--- src/rtl/pipe_perf_monitor_pkg.sv ---
// Shared types and constants for the pipeline performance monitor:
// run-control states, readout select codes and default widths.
package pipe_perf_monitor_pkg;

  localparam int DEF_CNT_W = 32;
  localparam int DEF_PC_W  = 32;

  typedef enum logic [1:0] {
    ST_IDLE = 2'd0,
    ST_RUN  = 2'd1,
    ST_DONE = 2'd2
  } state_e;

  localparam logic [1:0] SEL_CYCLE = 2'd0;
  localparam logic [1:0] SEL_STALL = 2'd1;
  localparam logic [1:0] SEL_FLUSH = 2'd2;
  localparam logic [1:0] SEL_PC    = 2'd3;

endpackage

--- src/rtl/pipe_perf_monitor_sat_counter.sv ---
// Saturating up-counter with synchronous clear; holds at all-ones instead of wrapping.
module pipe_perf_monitor_sat_counter
  import pipe_perf_monitor_pkg::*;
#(
  parameter int CNT_W = DEF_CNT_W
) (
  input  logic             clk_i,
  input  logic             rst_i,
  input  logic             inc_i,
  input  logic             clr_i,
  output logic [CNT_W-1:0] cnt_o
);

  // NOTE: sequential state is written with non-blocking assignments so every
  // flop in the design samples pre-edge values regardless of block order.
  always_ff @(posedge clk_i or negedge rst_i) begin
    if (!rst_i) begin
      cnt_o <= '0;
    end else if (clr_i) begin
      cnt_o <= '0;
    end else if (inc_i && (cnt_o != '1)) begin
      cnt_o <= cnt_o + CNT_W'(1);
    end
  end

endmodule

--- src/rtl/pipe_perf_monitor.sv ---
// Counts run cycles, hazard stalls and redirect flushes of a CPU run, captures the
// last redirect PC, and serves registered single-cycle readouts.
module pipe_perf_monitor
  import pipe_perf_monitor_pkg::*;
#(
  parameter int CNT_W = DEF_CNT_W,
  parameter int PC_W  = DEF_PC_W
) (
  input  logic             clk_i,
  input  logic             rst_i,
  input  logic             start_i,
  input  logic             clear_i,
  input  logic [CNT_W-1:0] cycle_limit_i,
  input  logic             stall_i,
  input  logic             jump_i,
  input  logic             branch_i,
  input  logic             branch_eq_i,
  input  logic [PC_W-1:0]  pc_i,
  input  logic             rd_req_i,
  input  logic [1:0]       rd_sel_i,
  output logic [CNT_W-1:0] rd_data_o,
  output logic             rd_valid_o,
  output logic             running_o,
  output logic             done_o
);

  state_e           state_q, state_d;
  logic             sample;
  logic             stall_ev;
  logic             redirect_ev;
  logic             limit_hit;
  logic             pending_q;
  logic [PC_W-1:0]  redir_pc_q;
  logic [CNT_W-1:0] cycle_cnt, stall_cnt, flush_cnt;
  logic [CNT_W-1:0] pc_ext;
  logic [CNT_W-1:0] rd_mux;

  // Events only count in RUN while the CPU is enabled.
  assign sample      = (state_q == ST_RUN) && start_i;
  assign stall_ev    = stall_i && !jump_i && !branch_i;
  assign redirect_ev = jump_i || (branch_i && branch_eq_i);
  // The increment wraps to zero at saturation, which never equals a non-zero limit.
  assign limit_hit   = sample && (cycle_limit_i != '0) &&
                       ((cycle_cnt + CNT_W'(1)) == cycle_limit_i);

  always_ff @(posedge clk_i or negedge rst_i) begin
    if (!rst_i) begin
      state_q <= ST_IDLE;
    end else begin
      state_q <= state_d;
    end
  end

  always_comb begin
    state_d = state_q;
    if (clear_i) begin
      state_d = ST_IDLE;
    end else begin
      case (state_q)
        ST_IDLE: if (start_i)   state_d = ST_RUN;
        ST_RUN:  if (limit_hit) state_d = ST_DONE;
        ST_DONE: state_d = ST_DONE;
        default: state_d = ST_IDLE;
      endcase
    end
  end

  always_comb begin
    running_o = (state_q == ST_RUN);
    done_o    = (state_q == ST_DONE);
  end

  // A redirect raises pending for exactly one cycle; the flush counter consumes it next edge.
  always_ff @(posedge clk_i or negedge rst_i) begin
    if (!rst_i) begin
      pending_q  <= 1'b0;
      redir_pc_q <= '0;
    end else if (clear_i) begin
      pending_q  <= 1'b0;
      redir_pc_q <= '0;
    end else begin
      pending_q <= sample && redirect_ev;
      if (sample && redirect_ev) begin
        redir_pc_q <= pc_i;
      end
    end
  end

  pipe_perf_monitor_sat_counter #(.CNT_W(CNT_W)) u_cycle_cnt (
    .clk_i (clk_i),
    .rst_i (rst_i),
    .inc_i (sample),
    .clr_i (clear_i),
    .cnt_o (cycle_cnt)
  );

  pipe_perf_monitor_sat_counter #(.CNT_W(CNT_W)) u_stall_cnt (
    .clk_i (clk_i),
    .rst_i (rst_i),
    .inc_i (sample && stall_ev),
    .clr_i (clear_i),
    .cnt_o (stall_cnt)
  );

  pipe_perf_monitor_sat_counter #(.CNT_W(CNT_W)) u_flush_cnt (
    .clk_i (clk_i),
    .rst_i (rst_i),
    .inc_i (pending_q),
    .clr_i (clear_i),
    .cnt_o (flush_cnt)
  );

  assign pc_ext = CNT_W'(redir_pc_q);

  always_comb begin
    // NOTE: assigning a default before the case keeps every path driven, so no latch is inferred.
    rd_mux = cycle_cnt;
    case (rd_sel_i)
      SEL_CYCLE: rd_mux = cycle_cnt;
      SEL_STALL: rd_mux = stall_cnt;
      SEL_FLUSH: rd_mux = flush_cnt;
      SEL_PC:    rd_mux = pc_ext;
      default:   rd_mux = cycle_cnt;
    endcase
  end

  // Readout captures pre-update values, so a read coincident with clear returns pre-clear data.
  always_ff @(posedge clk_i or negedge rst_i) begin
    if (!rst_i) begin
      rd_data_o  <= '0;
      rd_valid_o <= 1'b0;
    end else begin
      rd_valid_o <= rd_req_i;
      if (rd_req_i) begin
        rd_data_o <= rd_mux;
      end
    end
  end

endmodule

--- config.mk ---
export PLATFORM = asap7
export DESIGN_NAME = pipe_perf_monitor
export DESIGN_NICKNAME = d
export VERILOG_FILES = /design/src/rtl/pipe_perf_monitor_pkg.sv /design/src/rtl/pipe_perf_monitor_sat_counter.sv /design/src/rtl/pipe_perf_monitor.sv
export SDC_FILE = /design/constraint.sdc
export NUM_CORES = 1
export LEC_CHECK = 0
export ABC_AREA = 1
export BUFFER_PORTS_ARGS = -buffer_cell BUFx2_ASAP7_75t_R
export CORE_MARGIN = 0.5
export CORE_UTILIZATION = 55
export CORNER = BC
export CTS_CLUSTER_DIAMETER = 25
export DETAILED_ROUTE_END_ITERATION = 10
export PLACE_DENSITY = 0.79
export SYNTH_ARGS = -nofsm -noshare
export SYNTH_HDL_FRONTEND = slang
export SYNTH_SLANG_ARGS = --single-unit
--- constraint.sdc ---
# times in ps, capacitances in fF
create_clock -name clk_i -period 300 [get_ports clk_i]
set_input_delay 0 -clock clk_i [delete_from_list [all_inputs] [get_ports clk_i]]
set_output_delay 0 -clock clk_i [all_outputs]
set_load 3 [all_outputs]
**Word-level counts from Yosys, hierarchy flattened**

Index checks and enable logic that the tools add are counted.

- Add/subtract/negate cells: 3
- $mul: 0
- Divide/modulo/power cells: 0
- Magnitude comparators: 0
- Eq/ne operators: 11
- Shifts and indexed selects: 0
- Multiplexer cells: 14
- Bitwise gates (word level): 0
- Reduce and logical (&&, ||, !) cells: 22

Operator list:

| operator | number |
|---|---|
| two-way mux 32 bit | 8 |
| case mux 32 bit (4 select lines) | 1 |
| adder 32 x 1 -> 32 bit, second input constant | 3 |
| inequality test 32 bit, second input constant | 3 |
| equality test 32 bit | 1 |
| nonzero test 32 bit | 1 |
| logical AND 1 bit | 11 |
| nonzero test 2 bit | 4 |
| equality test 2 bit, second input constant | 3 |
| two-way mux 2 bit | 3 |
| case mux 2 bit (3 select lines) | 1 |
| equality test 2 x 1 -> 1 bit, second input constant | 2 |
| logical NOT 2 bit | 2 |
| inequality test 3 x 2 -> 1 bit, second input constant | 1 |
| inequality test 3 bit, second input constant | 1 |
| logical NOT 1 bit | 2 |
| AND reduction 2 bit | 1 |
| logical OR 1 bit | 1 |
| two-way mux 1 bit | 1 |

- Register bits: 164
- Latch bits: 0
- RAM bits: 0
- Memory bits (read-only): 0
- Input port bits: 75
- Output and inout port bits: 35
- Logic and storage cells: 58
- Memories: 0

**Longest topological paths before layout**

Gate-level depths: netlist of run 1.

- Depth in word-level cells: 7
- Depth in mapped cells: 15
- Depth with buffers taken out: 14

**By module**

From an unflattened synthesis of run 1, not the netlist that was laid out.

- Cells, all modules: 1614
- Area total of the unflattened synthesis: 203.187 µm²

By module, submodules not included:

| module | instances | cells an instance | area an instance (µm²) | sequential area each (µm²) |
|---|---|---|---|---|
| pipe_perf_monitor_sat_counter | 3 | 333 | 41.334 | 12.131 |
| pipe_perf_monitor | 1 | 615 | 79.184 | 25.777 |

**Worst setup path after synthesis of run 1**

Ideal clock, no wire load.

- Kind: register to register
- Start: register u_stall_cnt.cnt_o[0]
- End: register u_stall_cnt.cnt_o[22]
- Setup time: 15.0 ps
- Arrival time: 275.2 ps
- Required time: 285.0 ps
- Slack: 9.8 ps
- Stages on the path, launching flop included: 10
- Path buffers: 1
- Clock period less this slack: 290.2 ps
- Cell sequence: DFFASRHQNx1 > OR4x1 > OR4x2 > NOR2x2 > AND5x2 > AOI21x1 > NOR2x2 > BUFx12f > NAND2x2 > NAND2x2

- Longest elaborated chain between the ends: 3
- Elaborated cells between the ends (all ways): 6
- Classes of those cells: add/sub (1); eq/ne (1); mux (2); reduce/logical (2)

RTL lines:

| element | line | text |
|---|---|---|
| start: declaration | pipe_perf_monitor_sat_counter.sv:11 | `output logic [CNT_W-1:0] cnt_o` |
| start signal: assignment | pipe_perf_monitor_sat_counter.sv:22 | `cnt_o <= cnt_o + CNT_W'(1);` |
| adder 32 x 1 -> 32 bit / inequality test 32 bit (equally long branches) | pipe_perf_monitor_sat_counter.sv:22, pipe_perf_monitor_sat_counter.sv:21 |  |
| two-way mux 32 bit / logical AND 1 bit (equally long branches) | pipe_perf_monitor_sat_counter.sv:21 | `end else if (inc_i && (cnt_o != '1)) begin` |
| two-way mux 32 bit / nonzero test 2 bit (equally long branches) | - |  |

Parallel ways exist; a longest one is shown, timed or not. The select of a mux whose other input is x is not followed.
A chain may end at the register's enable or synchronous reset.

**Final worst setup path of run 1**

- Start: register u_stall_cnt.cnt_o[1]
- End: register u_stall_cnt.cnt_o[30]

The elaborated chain is that of the path after synthesis.

==> results.json, run 1 <==
{
  "status": "complete, no violations",
  "cts.reportedPaths.clkPinSlew_ps": 14,
  "combinational_family_with_the_most_area_after_synthesis": "simple AND/OR/NAND/NOR gates",
  "top_area_cells_in_the_synthesized_netlist": "DFFASRHQNx1, NAND2x1, NOR2x1",
  "setup_viol": 0,
  "final_layout_size_suffix_gt1_share_pct": 29.63,
  "synth.distinct_cells": 38,
  "final_net_count": 1753,
  "synthXorXnorAreaFrac_pct": 6.924,
  "clock_tree_from_tritoncts": "done",
  "route.antenna.remaining_nets": 0,
  "path_common_cell": "NAND2x2",
  "buffer_ports.inserted": 109,
  "synth-compound-area-share_pct": 19.58,
  "grt_pass1_vias": 11880,
  "setup_repair_after_global_routing_missed_its_margin": "false",
  "grt_util_all_layers_pct": 14.33,
  "rows": 63,
  "static-leakage-power_nw": 101.3,
  "routed_wirelength_um": 3943,
  "fin_tns_setup_ps": 0,
  "critical-path-max-stage-delay_ps": 49,
  "gp_congestion": 0.5895,
  "mean_area_per_synthesized_cell_um2": 0.1345,
  "clock_path_buffers": 2,
  "antenna_cell_count": 0,
  "power.density_cell_area_nw_per_um2": 7483,
  "route.detailed.drc": 0,
  "synth.top_cell.area_share_pct": 37.80,
  "routed_via_density": 7.133,
  "hp-class": "in -> reg",
  "required_arrival_time_at_the_worst_endpoint_ps": 358,
  "layout.cells.most_common": "BUFx2",
  "report.final.slew_viol_count": 0,
  "grt_pass1_wl_um": 6113,
  "dp.final_hpwl_um": 2801,
  "avgRoutedWirePerCell_um": 2.170,
  "hold_ws_ps": 1.670,
  "timing.fmax_ghz": 3.481,
  "netlist_instances": 1223,
  "cts_max_level": 4,
  "regToRegSetupSlack_ps": 13,
  "highest_delay_cell_along_the_critical_path": "DFFASRHQNx1",
  "vias_after_detailed_routing": 12960,
  "startpoint": "u_stall_cnt.cnt_o[1]$_DFFE_PN0P_",
  "synth_fa_ha_area_share_pct": 0,
  "area_growth_syn_to_layout_pct": 22.15,
  "timing.rr.end": "u_stall_cnt.cnt_o[30]$_DFFE_PN0P_",
  "worstPathArrival_ps": 346,
  "path_cells": "OR4x1 > OR4x2 > NOR2x2 > AND3x1 > NAND3x1 > OAI21x1 > NAND2x2 > NAND2x1 > NAND2x2",
  "floorplan.die.width_um": 18.29,
  "final.min_clock_period_ps": 287.3,
  "rr_startpoint": "u_stall_cnt.cnt_o[1]$_DFFE_PN0P_",
  "yosysWarningCount": 1,
  "initial_utilization_pct": 56.13,
  "endpoints_failing_hold": 0,
  "clock_sink_count": 164,
  "first_iter_violations": 402,
  "cp-endpoint": "u_stall_cnt.cnt_o[30]$_DFFE_PN0P_",
  "numCtsBuffers": 17,
  "timing_worst_slew_pin_value_ps": 228.2,
  "worstHoldPathCells": 7,
  "design.core.area_um2": 293.0,
  "depth_of_the_most_critical_reg_to_reg_path": 9,
  "clock_skew_ps": 4.648,
  "vdd_drop_max_uv": 3785,
  "timing_worst_setup_path_type": "reg -> reg",
  "relSlewSlack_pct": 28.68,
  "design_power_total_mw": 1.503,
  "most_frequent_cells_in_the_layout": "BUFx2, INVx1, DFFASRHQNx1, TIEHIx1, NAND2x1",
  "die_area_um2": 334.6,
  "boundaryPins": 110,
  "synth-seq-area-share_pct": 37.80,
  "floorplan.die.height_um": 18.29,
  "grt_overflow": 0,
  "maxCapViolations": 0,
  "worstSkewPairLatency_ps": 65,
  "layout_worst_path_cycle_share_pct": 95.77,
  "timing.critical_path.to_type": "flop",
  "clk_tree_root_cell": "BUFx4",
  "yosysTopAreaCell": "DFFASRHQNx1",
  "synth_simple_gate_area_share_pct": 27.66,
  "crit_path_launch_type": "flop",
  "critical_path_peak_fanout": 10,
  "detail_route.first_pass.iterations": 4,
  "synthesized_cell_area_um2": 164.5,
  "maximum_number_of_pins_on_one_net_before_global_route_repair": 66,
  "ys_seq_elements": 164
}
## sequential cells by signal (all words and copies together) (netlist names)
register,flops
rd_data_o,32
pending_q,1
u_stall_cnt.cnt_o,32
rd_valid_o,1
u_flush_cnt.cnt_o,32
u_cycle_cnt.cnt_o,32
state_q,2
pc_ext,32
## area by class of cell
class / instances / area (um^2)
Sequential cell: 164 / 62.17
Fill cell: 1456 / 92.12
Timing Repair Buffer: 323 / 24.20
Inverter: 209 / 9.185
Tap cell: 126 / 3.674
Clock buffer: 22 / 4.097
Clock inverter: 10 / 1.079
Tie cell: 164 / 7.173
Multi-Input combinational cell: 799 / 89.32
## critical path: cells and delay by family, from the launching register on
| family | cells | cell delay (ps) |
|---|---|---|
| and+or+nand+nor | 8 | 200 |
| AOI/OAI and AO/OA | 1 | 27 |
| DFF | 1 | 49 |
## power by group
part / switching (mW) / leakage [nW] / total, mW / internal [mW]
Sequential: 0.0112 / 16.4 / 0.492 / 0.481
Combinational: 0.162 / 80.5 / 0.279 / 0.117
Clock: 0.336 / 4.48 / 0.732 / 0.396
## Yosys cell counts, drive strengths merged
master and instances:
AO221 32, INV 209, NAND2 179, OR2 7, OR5 1, AND4 16, AND2 17, AOI21 32
AO21 45, AO32 15, NOR2 155, DFFASRHQN 164, OA21 13, XOR2 61, TIEHI 1, AOI211 2
OR4 5, BUF 50, AO22 80, AND3 33, NAND3 34, OAI21 51, NOR3 6, XNOR2 10
AND5 3, OR3 2
## kinds of logic (layout without fill, tap and decap cells)
group                     after synthesis  count (layout)
AOI/OAI and AO/OA                     270             270
xor gates and xnor gates               71              71
buffers and inverters                 259             564
DFF                                   164             164
other                                   1             164
and+or+nand+nor                       458             458
## stage by stage
step,std cells,instance area [um^2],utilization [%],setup slack (ps)
global route,1817,200.9,68.56,4.046
finish,1817,200.9,68.56,12.69
detailed placement,1599,181.9,62.09,9.978
CTS,1816,200.6,68.46,4.143
floorplan,1386,171.6,-,9.766
global placement,1599,181.9,62.09,11.84
## metal layers
| metal | share of wire, % | track usage [%] | routed length, um | vias to the layer above |
|---|---|---|---|---|
| M1 | - | - | - | 4739 |
| M2 | 32 | 32.84 | 1256 | 7018 |
| M3 | 51 | 30.55 | 2027 | 1083 |
| M4 | 14 | 3.462 | 549 | 121 |
| M5 | 2.8 | 3.041 | 110 | 0 |
| M6 | 0 | 0 | 0 | 0 |
| M7 | 0 | 0 | 0 | - |
## what timing repair did
action | CTS | global route
hold endpoints to repair | 248 | 1
gates resized for setup | 0 | 4
setup buffers | 0 | 0
hold buffers | 185 | 1
endpoints found under the setup margin | 0 | 2
## worst min path at each step
stage / endpoint / slack (ps) / from
final: state_q[0]$_DFFE_PN0P_ / 2 / cycle_limit_i[30]
after global placement: pc_ext[23]$_DFFE_PN0P_ / 13 / pc_i[23]
after CTS: state_q[0]$_DFFE_PN0P_ / 0.02 / start_i
after floorplan: pc_ext[0]$_DFFE_PN0P_ / -17 / rst_i
after global routing: state_q[0]$_DFFE_PN0P_ / 0.3 / cycle_limit_i[30]
after detailed placement: pc_ext[26]$_DFFE_PN0P_ / 14 / pc_i[26]
(Power assumes the default switching activity.)
==> run 2: changes to the inputs <==
- CORE_UTILIZATION: 55 -> 56
- PLACE_DENSITY: 0.79 -> 0.8
- SLEW_MARGIN: default -> 0
- SYNTH_HIERARCHICAL: default -> 1
- SYNTH_MINIMUM_KEEP_SIZE: default -> 0
==> run 2 against run 1 <==
Sequential share of layout area fell by 5.1 points. Routed wire length rose by 36%. Power rose by 20%. Core utilization fell by 1.7 points. Critical path type unchanged. Largest cell class unchanged. Worst hold slack improved by 3.5 ps.
==> results.json, run 2 <==
{
  "routed_wirelength_um": 5347,
  "die_area_um2": 401.9,
  "first_iter_violations": 248,
  "route.antenna.remaining_nets": 0,
  "design.core.area_um2": 359.3,
  "path_buf_inv": 2,
  "timing_worst_setup_path_type": "reg -> reg",
  "maxCapViolations": 0,
  "top_area_cells_in_the_synthesized_netlist": "DFFASRHQNx1, NAND2x1, NOR2x1",
  "numCtsBuffers": 17,
  "setup_viol": 0,
  "m3RoutedLength_um": 2883,
  "clock_skew_ps": 7.526,
  "routed_length_on_m4_um": 563,
  "boundaryPins": 110,
  "most_frequent_cells_in_the_layout": "BUFx2, NAND2x1, INVx1, NOR2x1",
  "startpoint": "u_cycle_cnt/cnt_o[7]$_DFFE_PN0P_",
  "avgRoutedWirePerCell_um": 2.401,
  "final_net_count": 2149,
  "rows": 70,
  "dp.final_hpwl_um": 3834,
  "ys_seq_elements": 164,
  "cts.reportedPaths.clkPinSlew_ps": 15,
  "clock_path_buffers": 2,
  "setup_slack_ps": 6.768,
  "static-leakage-power_nw": 122.1,
  "setup_repair_after_global_routing_missed_its_margin": "false",
  "clk_tree_root_cell": "BUFx4",
  "route.detailed.drc": 0,
  "hp-class": "in -> reg",
  "critical_path_peak_fanout": 4,
  "synth_fa_ha_area_share_pct": 0,
  "highest_delay_cell_along_the_critical_path": "DFFASRHQNx1",
  "routed_via_density": 7.347,
  "cts_max_level": 4,
  "vdd_drop_max_uv": 3726,
  "area_growth_syn_to_layout_pct": 18.27,
  "floorplan.die.height_um": 20.05,
  "cell_with_the_most_instances_after_synthesis": "NAND2x1",
  "grt_pass1_vias": 14930,
  "synth_common_cells": "NAND2x1, INVx1, NOR2x1",
  "status": "complete, no violations",
  "mean_area_per_synthesized_cell_um2": 0.1259,
  "num-fill-cells": 1742,
  "grt_pass1_wl_um": 8043,
  "rr_startpoint": "u_cycle_cnt/cnt_o[7]$_DFFE_PN0P_",
  "relSlewSlack_pct": 43.75,
  "place_ws_ps": 22.87,
  "floorplan.die.width_um": 20.05,
  "endpoints_failing_hold": 0,
  "depth_of_the_most_critical_reg_to_reg_path": 13,
  "worstPathArrival_ps": 343,
  "vias_after_detailed_routing": 16360,
  "hold_path_end": "pc_ext[25]$_DFFE_PN0P_",
  "timing.fmax_ghz": 3.410,
  "final_layout_size_suffix_gt1_share_pct": 26.31,
  "hold_ws_ps": 5.134,
  "final.min_clock_period_ps": 293.2,
  "report.final.slew_viol_count": 0,
  "detail_route.first_pass.iterations": 4,
  "antenna_cell_count": 0,
  "maximum_number_of_pins_on_one_net_before_global_route_repair": 56,
  "worstHoldPathCells": 7,
  "initial_utilization_pct": 56.56,
  "gp_congestion": 0.6060,
  "synthXorXnorAreaFrac_pct": 4.671,
  "hp-start": "pc_i[25]",
  "async_flop_share_pct": 100.0,
  "worstSkewPairLatency_ps": 67,
  "critPathTopFamily": "simple AND/OR/NAND/NOR gates",
  "path_cells": "INVx1 > NAND2x1 > NOR2x1 > NAND3x1 > XNOR2x2 > AND2x2 > NAND2x1 > NOR2x1 > NAND2x1 > NOR2x1 > AND2x2 > OAI21x1 > BUFx2",
  "grt_util_all_layers_pct": 15.98,
  "timing.rr.end": "state_q[0]$_DFFE_PN0P_",
  "crit_path_launch_type": "flop",
  "grt_overflow": 0,
  "layout.cells.most_common": "BUFx2",
  "clock_tree_from_tritoncts": "done",
  "required_arrival_time_at_the_worst_endpoint_ps": 350,
  "regToRegSetupSlack_ps": 7,
  "drt-m2-wl_um": 1745,
  "synth-main-ff-cell": "DFFASRHQNx1",
  "timing.critical_path.to_type": "flop",
  "synth-seq-area-share_pct": 30.60,
  "timing_worst_slew_pin_value_ps": 180.0,
  "yosysTopAreaCell": "DFFASRHQNx1",
  "fin_tns_setup_ps": 0,
  "synthesized_cell_area_um2": 203.2,
  "layout_worst_path_cycle_share_pct": 97.74,
  "synth.top_cell.area_share_pct": 30.60,
  "final_core_utilization_pct": 66.89,
  "clock_sink_count": 164,
  "yosysWarningCount": 35,
  "buffer_ports.inserted": 109,
  "synth-compound-area-share_pct": 21.46,
  "synth_simple_gate_area_share_pct": 35.26,
  "netlist_instances": 1614,
  "power.density_cell_area_nw_per_um2": 7489,
  "synth.distinct_cells": 30,
  "combinational_family_with_the_most_area_after_synthesis": "simple AND/OR/NAND/NOR gates",
  "critical-path-max-stage-delay_ps": 51
}
run 2: cell count changes after synthesis, sizes merged, moves of 32 or more:
cell,before,now
NOR2,155,231
OAI21,51,144
NAND2,179,273
OA21,13,46
AO221,32,0
NAND3,34,119
INV,209,252
run 2: worst reg2reg max path: stages, from the launching register on:
cell and delay [ps]:
DFFASRHQNx1 51, INVx1 19, NAND2x1 19, NOR2x1 25, NAND3x1 33, XNOR2x2 30
AND2x2 15, NAND2x1 12, NOR2x1 11, NAND2x1 10, NOR2x1 13, AND2x2 19
OAI21x1 8, BUFx2 14
run 2: how the worst max path moves through the flow:
stage	to	slack, ps	cells past startpoint
floorplan	state_q[0]$_DFFE_PN0P_	28	13
global placement	state_q[0]$_DFFE_PN0P_	27	13
detailed placement	state_q[0]$_DFFE_PN0P_	23	13
CTS	state_q[0]$_DFFE_PN0P_	7	13
global route	state_q[0]$_DFFE_PN0P_	0.08	14
finish	state_q[0]$_DFFE_PN0P_	7	13
run 2: area by class of cell:
| class | instances | area (um^2) | share of cell area (%) |
|---|---|---|---|
| timing repair buffer | 343 | 25.98 | 10.81 |
| tap | 140 | 4.082 | 1.699 |
| clock buffer | 23 | 4.112 | 1.711 |
| tie | 164 | 7.173 | 2.985 |
| clock inverter | 9 | 0.8311 | 0.3458 |
| multi-input combinational | 1132 | 124.7 | 51.91 |
| inverter | 252 | 11.23 | 4.672 |
| sequential | 164 | 62.17 | 25.87 |
run 2: cell families (layout without fill, tap and decap cells):
family,after synthesis,after routing
AOI/OAI and AO/OA,380,380
xor gates and xnor gates,59,59
buffers and inverters,314,627
DFF,164,164
other,4,164
and+or+nand+nor,693,693
run 2: report_power, final:
part | switching, mW | internal, mW
Sequential | 0.0303 | 0.547
Clock | 0.352 | 0.392
Combinational | 0.281 | 0.197
Total | 0.663 | 1.14
run 2: repair_timing:
action,in CTS,in global routing
endpoints found under the setup margin,0,1
resized for setup,0,2
setup buffers,0,0
hold buffers,187,1
endpoints found under the hold margin,116,2
run 2: through the flow:
| stage | cells | total power [mW] | instance area (um^2) |
|---|---|---|---|
| after CTS | 2226 | 1.785 | 240.2 |
| after detailed placement | 2007 | 1.003 | 221.6 |
| final | 2227 | 1.800 | 240.3 |
| after global placement | 2007 | 0.9999 | 221.6 |
| after floorplan | 1774 | 0.9010 | 210.2 |
| after global routing | 2227 | 1.838 | 240.3 |
run 2: per-layer routing:
layer  up-vias  part of all wire (%)  GRT usage, %
M1        5940                     -             -
M2        8997                    33         35.49
M3        1289                    54         35.52
M4         136                    11         2.743
M5           0                   2.9         3.619
M6           0                     0             0
M7           -                     0             0
